--- src/rtl/branch_target_unit_if.sv ---
// Bus between the branch target unit and its neighbours.
// The master drives decode/LUT-write inputs; the slave returns fetch controls.
interface branch_target_unit_if #(
    parameter int T     = 10,
    parameter int LUT_W = 5
);
    logic [2:0]       Op;
    logic [LUT_W-1:0] LutIdx;
    logic [T-1:0]     ProgCtr;
    logic             LutWe;
    logic [LUT_W-1:0] LutWAddr;
    logic [T-1:0]     LutWData;
    logic [T-1:0]     Target;
    logic             BranchAbs;
    logic             BranchRelEn;
    logic             StackEmpty;
    logic             StackFull;
    logic             StackErr;

    modport master (
        output Op, LutIdx, ProgCtr,
        output LutWe, LutWAddr, LutWData,
        input  Target, BranchAbs, BranchRelEn,
        input  StackEmpty, StackFull, StackErr
    );

    modport slave (
        input  Op, LutIdx, ProgCtr,
        input  LutWe, LutWAddr, LutWData,
        output Target, BranchAbs, BranchRelEn,
        output StackEmpty, StackFull, StackErr
    );
endinterface

--- src/rtl/branch_target_unit.sv ---
// Branch class decode, target LUT and hardware return-address stack
// feeding the instruction fetch unit.
module branch_target_unit #(
    parameter int T     = 10,
    parameter int LUT_W = 5,
    parameter int DEPTH = 4
) (
    input  logic Clk,
    input  logic Reset,
    input  logic Start,
    branch_target_unit_if.slave bus
);
    localparam int LUT_N = 1 << LUT_W;
    localparam int DW    = $clog2(DEPTH + 1);
    localparam int AW    = (DEPTH > 1) ? $clog2(DEPTH) : 1;

    localparam logic [DW-1:0] DEPTH_MAX = DW'(DEPTH);

    logic [T-1:0]  lut   [LUT_N];
    logic [T-1:0]  stack [DEPTH];
    logic [DW-1:0] depth;
    logic          err;

    logic          is_jmp;
    logic          is_brc;
    logic          is_call;
    logic          is_ret;
    logic          empty;
    logic          full;
    logic [AW-1:0] push_idx;
    logic [AW-1:0] top_idx;
    logic [T-1:0]  lut_rd;
    logic [T-1:0]  ret_addr;

    assign is_jmp  = (bus.Op == 3'b001);
    assign is_brc  = (bus.Op == 3'b010);
    assign is_call = (bus.Op == 3'b011);
    assign is_ret  = (bus.Op == 3'b100);

    assign empty    = (depth == '0);
    assign full     = (depth == DEPTH_MAX);
    assign push_idx = depth[AW-1:0];
    assign top_idx  = AW'(depth - DW'(1));
    assign lut_rd   = lut[bus.LutIdx];
    assign ret_addr = bus.ProgCtr + T'(1);

    always_comb begin
        bus.Target      = '0;
        bus.BranchAbs   = 1'b0;
        bus.BranchRelEn = 1'b0;
        if (!Start) begin
            unique case (1'b1)
                is_jmp, is_call: begin
                    bus.BranchAbs = 1'b1;
                    bus.Target    = lut_rd;
                end
                is_brc: begin
                    bus.BranchRelEn = 1'b1;
                    bus.Target      = lut_rd;
                end
                is_ret: begin
                    // underflow falls through: fetch just increments
                    if (!empty) begin
                        bus.BranchAbs = 1'b1;
                        bus.Target    = stack[top_idx];
                    end
                end
                default: ;
            endcase
        end
    end

    assign bus.StackEmpty = empty;
    assign bus.StackFull  = full;
    assign bus.StackErr   = err;

    always_ff @(posedge Clk or negedge Reset) begin
        if (!Reset) begin
            depth <= '0;
            err   <= 1'b0;
        end else if (Start) begin
            depth <= '0;
            err   <= 1'b0;
        end else if (is_call) begin
            if (full) begin
                err <= 1'b1;
            end else begin
                depth <= depth + DW'(1);
            end
        end else if (is_ret) begin
            if (empty) begin
                err <= 1'b1;
            end else begin
                depth <= depth - DW'(1);
            end
        end
    end

    // entry contents are don't-care after reset; only depth matters
    always_ff @(posedge Clk) begin
        if (Reset && !Start && is_call && !full) begin
            stack[push_idx] <= ret_addr;
        end
    end

    always_ff @(posedge Clk or negedge Reset) begin
        if (!Reset) begin
            for (int i = 0; i < LUT_N; i++) begin
                lut[i] <= '0;
            end
        end else if (bus.LutWe) begin
            lut[bus.LutWAddr] <= bus.LutWData;
        end
    end
endmodule

--- src/flat_wrapper.sv ---
// flat-port wrapper written by rule: the top's interface ports become plain ports
module branch_target_unit_flat 
#(
    parameter int T     = 10,
    parameter int LUT_W = 5,
    parameter int DEPTH = 4
)
  (Clk, Reset, Start, bus_Op, bus_LutIdx, bus_ProgCtr, bus_LutWe, bus_LutWAddr, bus_LutWData, bus_Target, bus_BranchAbs, bus_BranchRelEn, bus_StackEmpty, bus_StackFull, bus_StackErr);
  branch_target_unit_if #(.T(T), .LUT_W(LUT_W)) bus_i ();
  input  logic Clk;
  input  logic Reset;
  input  logic Start;
  input wire logic [$bits(bus_i.Op)-1:0] bus_Op;
  input wire logic [$bits(bus_i.LutIdx)-1:0] bus_LutIdx;
  input wire logic [$bits(bus_i.ProgCtr)-1:0] bus_ProgCtr;
  input wire logic [$bits(bus_i.LutWe)-1:0] bus_LutWe;
  input wire logic [$bits(bus_i.LutWAddr)-1:0] bus_LutWAddr;
  input wire logic [$bits(bus_i.LutWData)-1:0] bus_LutWData;
  output wire logic [$bits(bus_i.Target)-1:0] bus_Target;
  output wire logic [$bits(bus_i.BranchAbs)-1:0] bus_BranchAbs;
  output wire logic [$bits(bus_i.BranchRelEn)-1:0] bus_BranchRelEn;
  output wire logic [$bits(bus_i.StackEmpty)-1:0] bus_StackEmpty;
  output wire logic [$bits(bus_i.StackFull)-1:0] bus_StackFull;
  output wire logic [$bits(bus_i.StackErr)-1:0] bus_StackErr;
  assign bus_i.Op = bus_Op;
  assign bus_i.LutIdx = bus_LutIdx;
  assign bus_i.ProgCtr = bus_ProgCtr;
  assign bus_i.LutWe = bus_LutWe;
  assign bus_i.LutWAddr = bus_LutWAddr;
  assign bus_i.LutWData = bus_LutWData;
  assign bus_Target = bus_i.Target;
  assign bus_BranchAbs = bus_i.BranchAbs;
  assign bus_BranchRelEn = bus_i.BranchRelEn;
  assign bus_StackEmpty = bus_i.StackEmpty;
  assign bus_StackFull = bus_i.StackFull;
  assign bus_StackErr = bus_i.StackErr;
  branch_target_unit #(.T(T), .LUT_W(LUT_W), .DEPTH(DEPTH)) u_core (.Clk(Clk), .Reset(Reset), .Start(Start), .bus(bus_i));
endmodule
--- config.mk ---
export PLATFORM = ihp-sg13g2
export DESIGN_NAME = branch_target_unit_flat
export DESIGN_NICKNAME = d
export VERILOG_FILES = /design/src/rtl/branch_target_unit_if.sv /design/src/rtl/branch_target_unit.sv /design/src/flat_wrapper.sv
export SDC_FILE = /design/constraint.sdc
export NUM_CORES = 1
export LEC_CHECK = 0
export BUFFER_PORTS_ARGS = -buffer_cell sg13g2_buf_4
export CAP_MARGIN = 20
export CORE_UTILIZATION = 50
export CTS_CLUSTER_DIAMETER = 50
export DETAILED_ROUTE_END_ITERATION = 10
export PLACE_DENSITY = 0.68
export SKIP_LAST_GASP = 1
export SLEW_MARGIN = 20
export SYNTH_ARGS = -nofsm -noshare
export SYNTH_HDL_FRONTEND = slang
export SYNTH_SLANG_ARGS = --single-unit
--- constraint.sdc ---
create_clock -name Clk -period 3.75 [get_ports Clk]
set_clock_uncertainty 0.15 [all_clocks]
set_input_delay 0.75 -clock Clk [delete_from_list [all_inputs] [get_ports Clk]]
set_output_delay 0.75 -clock Clk [all_outputs]
set_load 0.005 [all_outputs]
Yosys cells after proc, flatten, opt, wreduce, memory -nomap -nowiden --
Memory sizes are Yosys's and may differ from the RTL's. Index checks and enable logic that the tools add are counted.
Word-level totals: register bits 324, RAM bits 40, output and inout port bits 15, memories 1
Cells by class: $add $sub $neg 3, magnitude comparators 3, eq/ne operators 8, mux-type cells 26, bitwise logic cells 2, reduce and logical (&&, ||, !) cells 13
Memories:
- u_core.stack | words 4, bits a word 10, rd ports 1, clocked after Yosys merged registers in 0, write ports 1, RTL line branch_target_unit.sv:20 | logic [T-1:0] stack [DEPTH];
Operator list (count):
- 320-bit bitwise mux | 1
- 10-bit binary-select mux with 5-bit select | 1
- 10-bit demux with 5-bit select | 1
- 10-bit 2-to-1 mux | 5
- 10-bit case mux with 2 select lines | 1
- 3-bit 2-to-1 mux | 5
- 6-bit greater-or-equal comparator (second input constant) | 2
- 5-bit NOT with 6-bit output | 2
- 1-bit 2-to-1 mux | 11
- 10-bit by 1-bit adder with 10-bit output (second input constant) | 1
- 3-bit by 2-bit == test with 1-bit output (second input constant) | 2
- 3-bit == test (second input constant) | 2
- 6-bit by 1-bit < comparator with 1-bit output (second input constant) | 1
- 3-bit != test (second input constant) | 2
- 3-bit AND reduction | 2
- 3-bit nonzero test | 2
- 1-bit logical AND | 4
- 3-bit by 1-bit adder with 3-bit output (second input constant) | 1
- 3-bit by 1-bit == test with 1-bit output (second input constant) | 1
- 3-bit logical NOT | 1
- 3-bit by 2-bit != test with 1-bit output (second input constant) | 1
- 3-bit OR reduction | 1
- 3-bit by 1-bit subtractor with 3-bit output (second input constant) | 1
- 1-bit logical NOT | 2
- other kinds (2) | 2

Logic depth before layout (Yosys ltp) --
Gate-level depths: netlist of the first run.
depth after elaboration 6, depth in mapped cells 9, gate-level depth less buffers 5

Least setup slack after synthesis of the first run --
No wires, ideal clock.
path kind input -> output, start in bus_LutIdx[2], end out bus_Target[9], data arrival time 1.564 ns, data required time 2.850 ns, slack 1.286 ns, cell stages on the path 6, path buffers 2, path through buf_4 -> buf_4 -> mux4_1 -> mux4_1 -> nand2_1 -> nand4_1
On the way: cells in the longest elaborated chain, start to end 6
Ends and longest elaborated chain:
- start: declaration | RTL line flat_wrapper.sv:14 | input wire logic [$bits(bus_i.LutIdx)-1:0] bus_LutIdx;
- 5-bit NOT with 6-bit output (implied by the code) | RTL line branch_target_unit.sv:44 | assign lut_rd = lut[bus.LutIdx];
- 10-bit binary-select mux with 5-bit select | RTL line branch_target_unit.sv:44
- 10-bit 2-to-1 mux (implied by the code) (2 in a row) | RTL line branch_target_unit.sv:44
- 10-bit case mux with 2 select lines | RTL line branch_target_unit.sv:52 | unique case (1'b1)
- 10-bit 2-to-1 mux | RTL line branch_target_unit.sv:51 | if (!Start) begin
- end: declaration | RTL line flat_wrapper.sv:19 | output wire logic [$bits(bus_i.Target)-1:0] bus_Target;
Every way passes these cells. The select of a mux whose other input is x is not followed.

Worst setup path after layout of the first run --
Same ends and word-level chain as after synthesis.

==> results of run 1 <==
[per-layer routing]
layer	GRT usage (%)	vias up	share of wire, %
Metal5	0	-	0
Metal4	0.0422	0	2.5
Metal2	21.0	4848	49
Metal1	-	5031	-
Metal3	15.9	127	48
[worst min-delay path, cell delays in order, from the launching register on]
cell and delay [ns]:
dfrbpq_1 0.17, nor2_1 0.06, a21oi_1 0.03
[final timing paths]
| check | to | depth (start not counted) | slack (ns) |
|---|---|---|---|
| max reg2reg | u_core.stack[3][0]$_DFFE_PP_ | 4 | 2.19 |
| min in group asynchronous | u_core.lut[289]$_DFFE_PN0P_ | 2 | 0.65 |
| max | bus_Target[9] | 8 | 0.64 |
| max in group asynchronous | u_core.lut[223]$_DFFE_PN0P_ | 6 | 1.78 |
| min | u_core.stack[1][3]$_DFFE_PP_ | 2 | 0.15 |
| min reg2reg | u_core.stack[1][3]$_DFFE_PP_ | 2 | 0.15 |
[cells in the mapped netlist (all sizes together)]
cell,n
a221oi,1
buf,120
and3,2
xnor2,6
nand2b,5
nor2b,4
and2,4
nand2,27
nand3b,6
xor2,5
nor2,77
nor4,4
a21oi,39
nand4,4
nor3,4
inv,7
nand3,15
mux4,99
mux2,347
o21ai,5
or2,4
tiehi,1
dfrbpq,364
a22oi,7
[where the power goes]
group / switching (µW) / internal, µW
registers: 241 / 6190
clock network: 1250 / 2550
logic: 352 / 623
total: 1840 / 9360
[logic make-up (layout without fill, tap and decap cells)]
logic type                count (synthesis)  after routing  share of synthesized area [%]
AOI/OAI and AO/OA                        52             52                           1.57
xor gates and xnor gates                 11             11                          0.510
buffers and inverters                   127            339                           4.49
DFF                                     364            364                           57.0
muxes                                   446            446                           32.2
other                                     1             40                         0.0232
and+or+nand+nor                         156            156                           4.21
[area by class of cell]
class / instances / area share, %
clock buffer: 75 / 8.43
sequential: 364 / 50.3
multi-input combinational: 665 / 33.9
inverter: 7 / 0.107
clock inverter: 22 / 0.420
timing repair buffer: 235 / 6.00
tie: 40 / 0.819
[stage by stage]
stage	hold WS (ns)	power, µW	std cells	utilization, %
finish	0.151	11200	1408	57.8
global route	0.167	11500	1408	57.8
CTS	0.153	11200	1408	57.8
detailed placement	0.143	7450	1311	52.7
global placement	0.140	7420	1311	52.7
floorplan	0.119	7130	1196	-
[state kept, by name, summed over array words and instances (netlist names)]
signal and count:
u_core.lut 320, u_core.stack 40, u_core.depth 3, u_core.bus.StackErr 1
==> reports/results.tsv, run 1 <==
stage	metric	value	unit
grt	Total GRT Usage	9.12	%
final_layout	commonest cells after routing, fill and taps aside	dfrbpq_1 (364), mux2_1 (345), buf_1 (170)	
grt	first-pass GRT wire length	85.3	mm
place	Post-DP HPWL	41.2	mm
sta	Final Hold Viols	0	
drt	routed vias/inst	7.11	
worst_setup_path	worst r2r src	u_core.depth[1]$_DFFE_PN0P_	
worst_setup_path	CP bufs+invs	4	
yosys	Yosys Warn Count	1	
sta	endpoints failing setup	0	
worst_setup_path	Req. time, crit path	2.85	ns
worst_setup_path	Largest delay share family, worst path	buffers and inverters	
die	Initial Util	51.0	%
worst_setup_path	CP Cell Sequence	buf_4, buf_1, buf_1, mux4_1, mux4_1, nand2_1, nand4_1, buf_4	
sta	max-fanout violation count	0	
final_layout	Seq. cell area	17800	µm²
power_and_ir_drop	pwr dens	316	nW/µm²
sta	unrepaired setup endpoints after global routing	no	
clock_network	Clock Tree Buf Depth	3	
sta	Final WS setup	0.638	ns
place	final RePlAce weighted congestion	0.443	
die	# IOs	52	
clock_network	CTS tree	built	
die	Tap Count	0	
run_status	status	finished, final reports clean	
grt	global route total overflow	0	
die	Core ar.	61300	µm²
worst_setup_path	peak per-stage delay on the critical path	0.29	ns
worst_setup_path	WP data arrival	2.21	ns
die	Die Y	285	µm
power_and_ir_drop	Leak Pwr	1.91	µW
sta	Setup Total Neg Slack	0	ns
worst_setup_path	nature of the critical path endpoint	output port	
yosys	Seq cells post-synth	364	
power_and_ir_drop	Peak VDD IR	4980	µV
drt	drt first pass iters	4	
place	Place WS	0.651	ns
drt	Metal4 WL	1.40	mm
sta	Final Max Slew Viols	0	
drt	Vias	10006	
clock_network	postcts setup bufs	0	
place	# port buffers	51	
place	Placed Area	32300	µm²
die	row cnt	65	
final_layout	commonest non-fill, non-tap cell in the layout	dfrbpq_1	
drt	DRT iter0 DRCs	406	
yosys	Synth area leaders	dfrbpq_1 (57%), mux2_1 (20%), mux4_1 (12%)	
drt	drt wl/cell	40.0	µm
sta	actual slew at the worst max-slew pin	0.831	ns
worst_setup_path	Crit Path Category	in2out	
yosys	Cell Area, Synth	31300	µm²
yosys	Unique masters post-synth	34	
yosys	largest area contributor in the netlist	dfrbpq_1	
sta	period utilization	83.0	%
job	Max-Cap Viols	0	
final_layout	Syn-to-layout area delta	13.4	%
clock_network	Skew-Pair Late Insertion Delay	0.33	ns
die	Die Wd	285	µm
grt	pin count of the biggest net entering global routing	9	
yosys	Seq/Total Area, Yosys	57.0	%
clock_network	TritonCTS Buffers	63	
sta	Tmin final	3.11	ns
die	die area	81300	µm²
drt	antenna viol nets, final	0	
clock_network	post-CTS sizing	0	
min_path	Worst Hold Launch	u_core.stack[1][3]$_DFFE_PP_	
drt	final wirelength	56.3	mm
drt	routed wl Metal3	27.0	mm
clock_network	clock root buffer	buf_8	
sta	slew margin rel.	66.9	%
worst_setup_path	Startpoint Class	input pin	
yosys	Synth top area share	57.0	%
final_layout	final instance area	35500	µm²
grt	vias in the first global route	11210	
worst_setup_path	Worst Path Max Fanout	8	
final_layout	footprint of the multi-input gates	12000	µm²
clock_network	Clk pin slew, worst setup/hold paths	0.03	ns
drt	drt drc	0	
drt	Metal2 wire length	27.9	mm
min_path	Hold Path Class	reg2reg	
clock_network	clk sinks	364	
yosys	Synth Instances	1157	
clock_network	hold-fix buffer count after cts	0	
final_layout	Antenna Cells	0	
final_layout	layout net count	1413	
clock_network	H-tree levels	3	
worst_setup_path	Setup crit start	bus_LutIdx[2]	
yosys	syn_area_per_cell	27.0	µm²
worst_setup_path	CP max-delay cell	mux4_1	
grt	initial antenna violation count	0	
final_layout	fill cell count	2845	
sta	f_max	321	MHz
final_layout	fraction of layout cells with a size suffix above 1	11.4	%
No activity file was read; power rests on OpenSTA's default activity.
==> inputs of run 2 (changes only) <==
Clock period 3.75 ns to 3.1 ns, I/O delays scaled along.
==> reports/results.tsv, run 2 (same netlist as run 1, synthesis figures left out) <==
stage	metric	value	unit
final_layout	max FFs per register	320	
die	row cnt	65	
final_layout	Syn-to-layout area delta	13.4	%
worst_setup_path	Req. time, crit path	2.33	ns
clock_network	clk sinks	364	
final_layout	fill cell count	2856	
drt	drt first pass iters	4	
power_and_ir_drop	Leak Pwr	1.91	µW
final_layout	Top reg by flops	u_core.lut	
die	Die Wd	285	µm
grt	global route total overflow	0	
worst_setup_path	WP data arrival	1.98	ns
sta	actual slew at the worst max-slew pin	0.605	ns
place	# port buffers	51	
grt	vias in the first global route	11100	
worst_setup_path	Worst Path Max Fanout	7	
die	Initial Util	51.0	%
worst_setup_path	Crit Path Category	in2out	
grt	initial antenna violation count	0	
final_layout	Antenna Cells	0	
min_path	Hold Path Class	reg2reg	
job	Max-Cap Viols	0	
clock_network	TritonCTS Buffers	61	
die	die area	81300	µm²
final_layout	commonest cells after routing, fill and taps aside	dfrbpq_1 (364), mux2_1 (345), buf_1 (154)	
drt	final wirelength	56.6	mm
clock_network	Clock Tree Buf Depth	3	
clock_network	post-CTS sizing	0	
grt	Total GRT Usage	9.07	%
clock_network	postcts setup bufs	0	
final_layout	final cell count without fillers	1404	
die	Core ar.	61300	µm²
worst_setup_path	CP max-delay cell	nor2b_1	
sta	f_max	364	MHz
drt	drt wl/cell	40.3	µm
run_status	status	finished, final reports clean	
worst_setup_path	nature of the critical path endpoint	output port	
sta	Setup Total Neg Slack	0	ns
drt	Vias	10000	
worst_setup_path	most frequent cell on the critical path	buf_4	
clock_network	CTS tree	built	
final_layout	layout net count	1414	
grt	first-pass GRT wire length	84.9	mm
place	Post-DP HPWL	41.5	mm
power_and_ir_drop	Peak VDD IR	5620	µV
final_layout	commonest non-fill, non-tap cell in the layout	dfrbpq_1	
worst_setup_path	Startpoint Class	input pin	
sta	slew margin rel.	75.9	%
clock_network	H-tree levels	3	
sta	Final Hold Viols	0	
worst_setup_path	peak per-stage delay on the critical path	0.49	ns
clock_network	Clk pin slew, worst setup/hold paths	0.03	ns
sta	endpoints failing setup	0	
worst_setup_path	CP Cell Sequence	buf_4, inv_1, nor4_2, nor2b_1, a22oi_1, nand3_1, buf_4	
die	Die Y	285	µm
clock_network	Skew-Pair Late Insertion Delay	0.33	ns
sta	period utilization	88.6	%
sta	unrepaired setup endpoints after global routing	no	
sta	Final Max Slew Viols	0	
place	final RePlAce weighted congestion	0.444	
final_layout	Largest regs	u_core.lut x320, u_core.stack x40, u_core.depth x3	
final_layout	fraction of layout cells with a size suffix above 1	12.5	%
sta	max-fanout violation count	0	
place	Placed Cells	1314	
drt	antenna viol nets, final	0	
sta	Tmin final	2.75	ns
drt	drt drc	0	
die	# IOs	52	
drt	DRT iter0 DRCs	401	
clock_network	hold-fix buffer count after cts	0	
clock_network	clock root buffer	buf_8	
drt	routed vias/inst	7.12	
power_and_ir_drop	pwr dens	379	nW/µm²
grt	pin count of the biggest net entering global routing	9	
die	Tap Count	0	
## run 2: cell types whose count changed in the layout (fill, tap and decap cells not counted)
cell,before,now
buf_8,19,18
buf_2,9,26
inv_1,19,17
buf_1,170,154
buf_16,56,57
buf_4,56,54
inv_4,3,2
## run 2: metrics by stage
| step | hold WS [ns] | power (µW) | utilization, % | worst slack [ns] | instance area, µm² |
|---|---|---|---|---|---|
| 2_1_floorplan | 0.119 | 8620 | - | 0.896 | 31600 |
| 3_3_place_gp | 0.141 | 8990 | 52.9 | 0.382 | 32400 |
| 3_5_place_dp | 0.145 | 9020 | 52.9 | 0.359 | 32400 |
| 4_1_cts | 0.153 | 13500 | 57.8 | 0.354 | 35500 |
| 5_1_grt | 0.169 | 13800 | 57.8 | 0.288 | 35500 |
| 6_report | 0.153 | 13400 | 57.8 | 0.353 | 35500 |
## run 2: worst paths after layout
check,depth (start not counted),slack [ns],startpoint,endpoint
setup / recovery,7,0.35,bus_LutIdx[4],bus_Target[1]
hold / removal,2,0.15,u_core.stack[3][7]$_DFFE_PP_,u_core.stack[3][7]$_DFFE_PP_
setup reg to reg,6,1.65,u_core.depth[0]$_DFFE_PN0P_,u_core.stack[1][0]$_DFFE_PP_
hold reg to reg,2,0.15,u_core.stack[3][7]$_DFFE_PP_,u_core.stack[3][7]$_DFFE_PP_
max in group asynchronous,5,1.37,Reset,u_core.lut[2]$_DFFE_PN0P_
min in group asynchronous,2,0.57,Reset,u_core.lut[307]$_DFFE_PN0P_
## run 2: routing by layer
metal	global-route usage (%)	wire length [µm]	up-vias
Metal1	-	-	5043
Metal4	0	640	0
Metal5	0	0	-
Metal3	15.3	26500	86
Metal2	21.5	29400	4871
## run 2: area by class of cell
type                    instances  area (µm²)  share of cell area [%]
clock buffers                  71        2920                    8.22
multi-input cells             665       12000                    33.9
flip-flops and latches        364       17800                    50.3
tie cells                      40         290                   0.818
inverters                       7        38.1                   0.107
clock inverters                19         127                   0.358
repair buffers                238        2230                    6.29
## run 2: critical path: cells and delay by family
kind / cells / cell delay [ns]
and+or+nand+nor: 3 / 0.88
buffers and inverters: 3 / 0.24
AOI/OAI and AO/OA: 1 / 0.24
## run 2: power by group
| part | switching [µW] | total, µW | internal (µW) |
|---|---|---|---|
| sequential | 296 | 7790 | 7490 |
| combinational | 435 | 1190 | 756 |
| clock | 1460 | 4470 | 3010 |
| total | 2190 | 13400 | 11300 |
==> inputs of run 3 (changes only) <==
Settings changed: CELL_PAD_IN_SITES_DETAIL_PLACEMENT set to 1, CELL_PAD_IN_SITES_GLOBAL_PLACEMENT set to 1, PLACE_DENSITY 0.68 to 0.76.
==> reports/results.tsv, run 3 (same netlist as run 1, synthesis figures left out) <==
stage	metric	value	unit
run_status	status	finished, violations left	
run_status	failing checks	fanout limit	
grt	pin count of the biggest net entering global routing	17	
drt	drt first pass iters	4	
drt	antenna viol nets, final	0	
worst_setup_path	CP Cell Sequence	nor3_1, nand3b_1, nor2_1, nand2_1, nand3_1, buf_4	
sta	period utilization	89.4	%
clock_network	postcts setup bufs	0	
sta	Tmin final	2.77	ns
drt	DRT iter0 DRCs	503	
worst_setup_path	worst r2r src	u_core.depth[1]$_DFFE_PN0P_	
sta	slew margin rel.	72.0	%
final_layout	final cell count without fillers	1431	
worst_setup_path	worst setup path end	bus_Target[3]	
die	Tap Count	0	
clock_network	Clock Tree Buf Depth	3	
worst_setup_path	Setup crit start	u_core.depth[1]$_DFFE_PN0P_	
sta	unrepaired setup endpoints after global routing	no	
worst_setup_path	critical path depth in cells	6	
place	# port buffers	51	
grt	initial antenna violation count	0	
grt	vias in the first global route	11844	
sta	Setup Total Neg Slack	0	ns
clock_network	Clk pin slew, worst setup/hold paths	0.02	ns
drt	Metal4 WL	849	µm
clock_network	post-CTS sizing	0	
final_layout	commonest cells after routing, fill and taps aside	dfrbpq_1 (364), mux2_1 (345), buf_1 (161)	
worst_setup_path	CP bufs+invs	1	
final_layout	layout net count	1432	
final_layout	max FFs per register	320	
sta	Final Hold Viols	0	
worst_setup_path	nature of the critical path endpoint	output port	
clock_network	clock root buffer	buf_8	
worst_setup_path	Req. time, crit path	2.33	ns
drt	routed vias/inst	7.21	
final_layout	Top reg by flops	u_core.lut	
die	Die Wd	285	µm
worst_setup_path	Worst Path Max Fanout	6	
worst_setup_path	peak per-stage delay on the critical path	0.34	ns
grt	global route total overflow	0	
final_layout	fraction of layout cells with a size suffix above 1	13.6	%
die	Core ar.	61300	µm²
power_and_ir_drop	pwr dens	407	nW/µm²
sta	actual slew at the worst max-slew pin	0.702	ns
sta	f_max	361	MHz
worst_setup_path	CP max-delay cell	dfrbpq_1	
place	final RePlAce weighted congestion	0.462	
die	Die Y	285	µm
drt	final wirelength	61.7	mm
die	# IOs	52	
worst_setup_path	R2R setup slack	1.09	ns
place	Post-DP HPWL	44.0	mm
drt	drt drc	0	
drt	Metal2 wire length	33.0	mm
grt	Total GRT Usage	10.0	%
clock_network	hold-fix buffer count after cts	0	
worst_setup_path	WP data arrival	2.00	ns
worst_setup_path	Largest delay share family, worst path	simple AND/OR/NAND/NOR gates	
worst_setup_path	reg2reg end	u_core.stack[3][4]$_DFFE_PP_	
drt	drt wl/cell	43.1	µm
drt	highest metal used	Metal4	
worst_setup_path	Crit Path Category	reg2out	
power_and_ir_drop	Leak Pwr	1.75	µW
power_and_ir_drop	Tot Pwr	14900	µW
clock_network	CTS tree	built	
drt	Vias	10321	
die	row cnt	65	
final_layout	Antenna Cells	0	
worst_setup_path	Worst Reg-to-Reg Cells	7	
power_and_ir_drop	Peak VDD IR	6030	µV
clock_network	Skew-Pair Late Insertion Delay	0.39	ns
clock_network	TritonCTS Buffers	74	
clock_network	H-tree levels	4	
drt	routed wl Metal3	27.9	mm
final_layout	Syn-to-layout area delta	16.8	%
die	Initial Util	51.0	%
sta	Final Max Slew Viols	0	
clock_network	clk sinks	364	
job	Max-Cap Viols	0	
final_layout	Largest regs	u_core.lut x320, u_core.stack x40, u_core.depth x3	
final_layout	commonest non-fill, non-tap cell in the layout	dfrbpq_1	
grt	first-pass GRT wire length	93.3	mm
min_path	Hold Path Class	reg2reg	
sta	endpoints failing setup	0	
worst_setup_path	Startpoint Class	flip-flop	
die	die area	81300	µm²
place	Placed Cells	1319	
sta	max-fanout violation count	1	
## run 3: changes by cell type in the layout (fill, tap and decap cells not counted)
| cell | previous run | this run |
|---|---|---|
| inv_2 | 7 | 6 |
| buf_4 | 54 | 56 |
| buf_1 | 154 | 161 |
| inv_4 | 2 | 4 |
| buf_8 | 18 | 9 |
| inv_1 | 17 | 18 |
| buf_2 | 26 | 25 |
| buf_16 | 57 | 83 |
## run 3: report_power, final
part	switching, µW	internal (µW)	total [µW]
logic	454	755	1210
registers	318	7490	7810
clock network	1730	4100	5830
total	2500	12400	14900
## run 3: layer usage
| metal | GRT usage [%] | up-vias |
|---|---|---|
| Metal1 | - | 5094 |
| Metal2 | 24.2 | 5129 |
| Metal3 | 16.5 | 98 |
| Metal4 | 0.0634 | 0 |
| Metal5 | 0 | - |
## run 3: area by class of cell
type / count / area [µm²]
clock buffers: 91 / 3950
clock inverters: 21 / 147
fillers: 3214 / 24800
inverters: 7 / 38.1
multi-input cells: 665 / 12000
flip-flops and latches: 364 / 17800
tie cells: 40 / 290
repair buffers: 243 / 2230
## run 3: tightest hold or removal path, stage by stage (launching register included)
cell      delay (ns)
dfrbpq_1        0.18
nor2_2          0.06
a21oi_1         0.03
## run 3: worst min-delay path by stage
stage	start	endpoint	cells after the start	slack, ns
2_1_floorplan	u_core.bus.StackErr$_DFFE_PN0P_	u_core.bus.StackErr$_DFFE_PN0P_	2	0.12
3_3_place_gp	u_core.stack[3][8]$_DFFE_PP_	u_core.stack[3][8]$_DFFE_PP_	2	0.14
3_5_place_dp	u_core.stack[3][6]$_DFFE_PP_	u_core.stack[3][6]$_DFFE_PP_	2	0.15
4_1_cts	u_core.stack[3][5]$_DFFE_PP_	u_core.stack[3][5]$_DFFE_PP_	2	0.15
5_1_grt	u_core.stack[1][6]$_DFFE_PP_	u_core.stack[1][6]$_DFFE_PP_	2	0.17
6_report	u_core.stack[2][8]$_DFFE_PP_	u_core.stack[2][8]$_DFFE_PP_	2	0.15
## run 3: through the flow
| stage | hold slack (ns) | utilization (%) | cell area (µm²) | setup WS (ns) |
|---|---|---|---|---|
| 2_1_floorplan | 0.119 | - | 31600 | 0.896 |
| 3_3_place_gp | 0.137 | 52.9 | 32400 | 0.367 |
| 3_5_place_dp | 0.148 | 52.9 | 32400 | 0.370 |
| 4_1_cts | 0.154 | 59.6 | 36500 | 0.249 |
| 5_1_grt | 0.170 | 59.6 | 36500 | 0.138 |
| 6_report | 0.151 | 59.6 | 36500 | 0.329 |
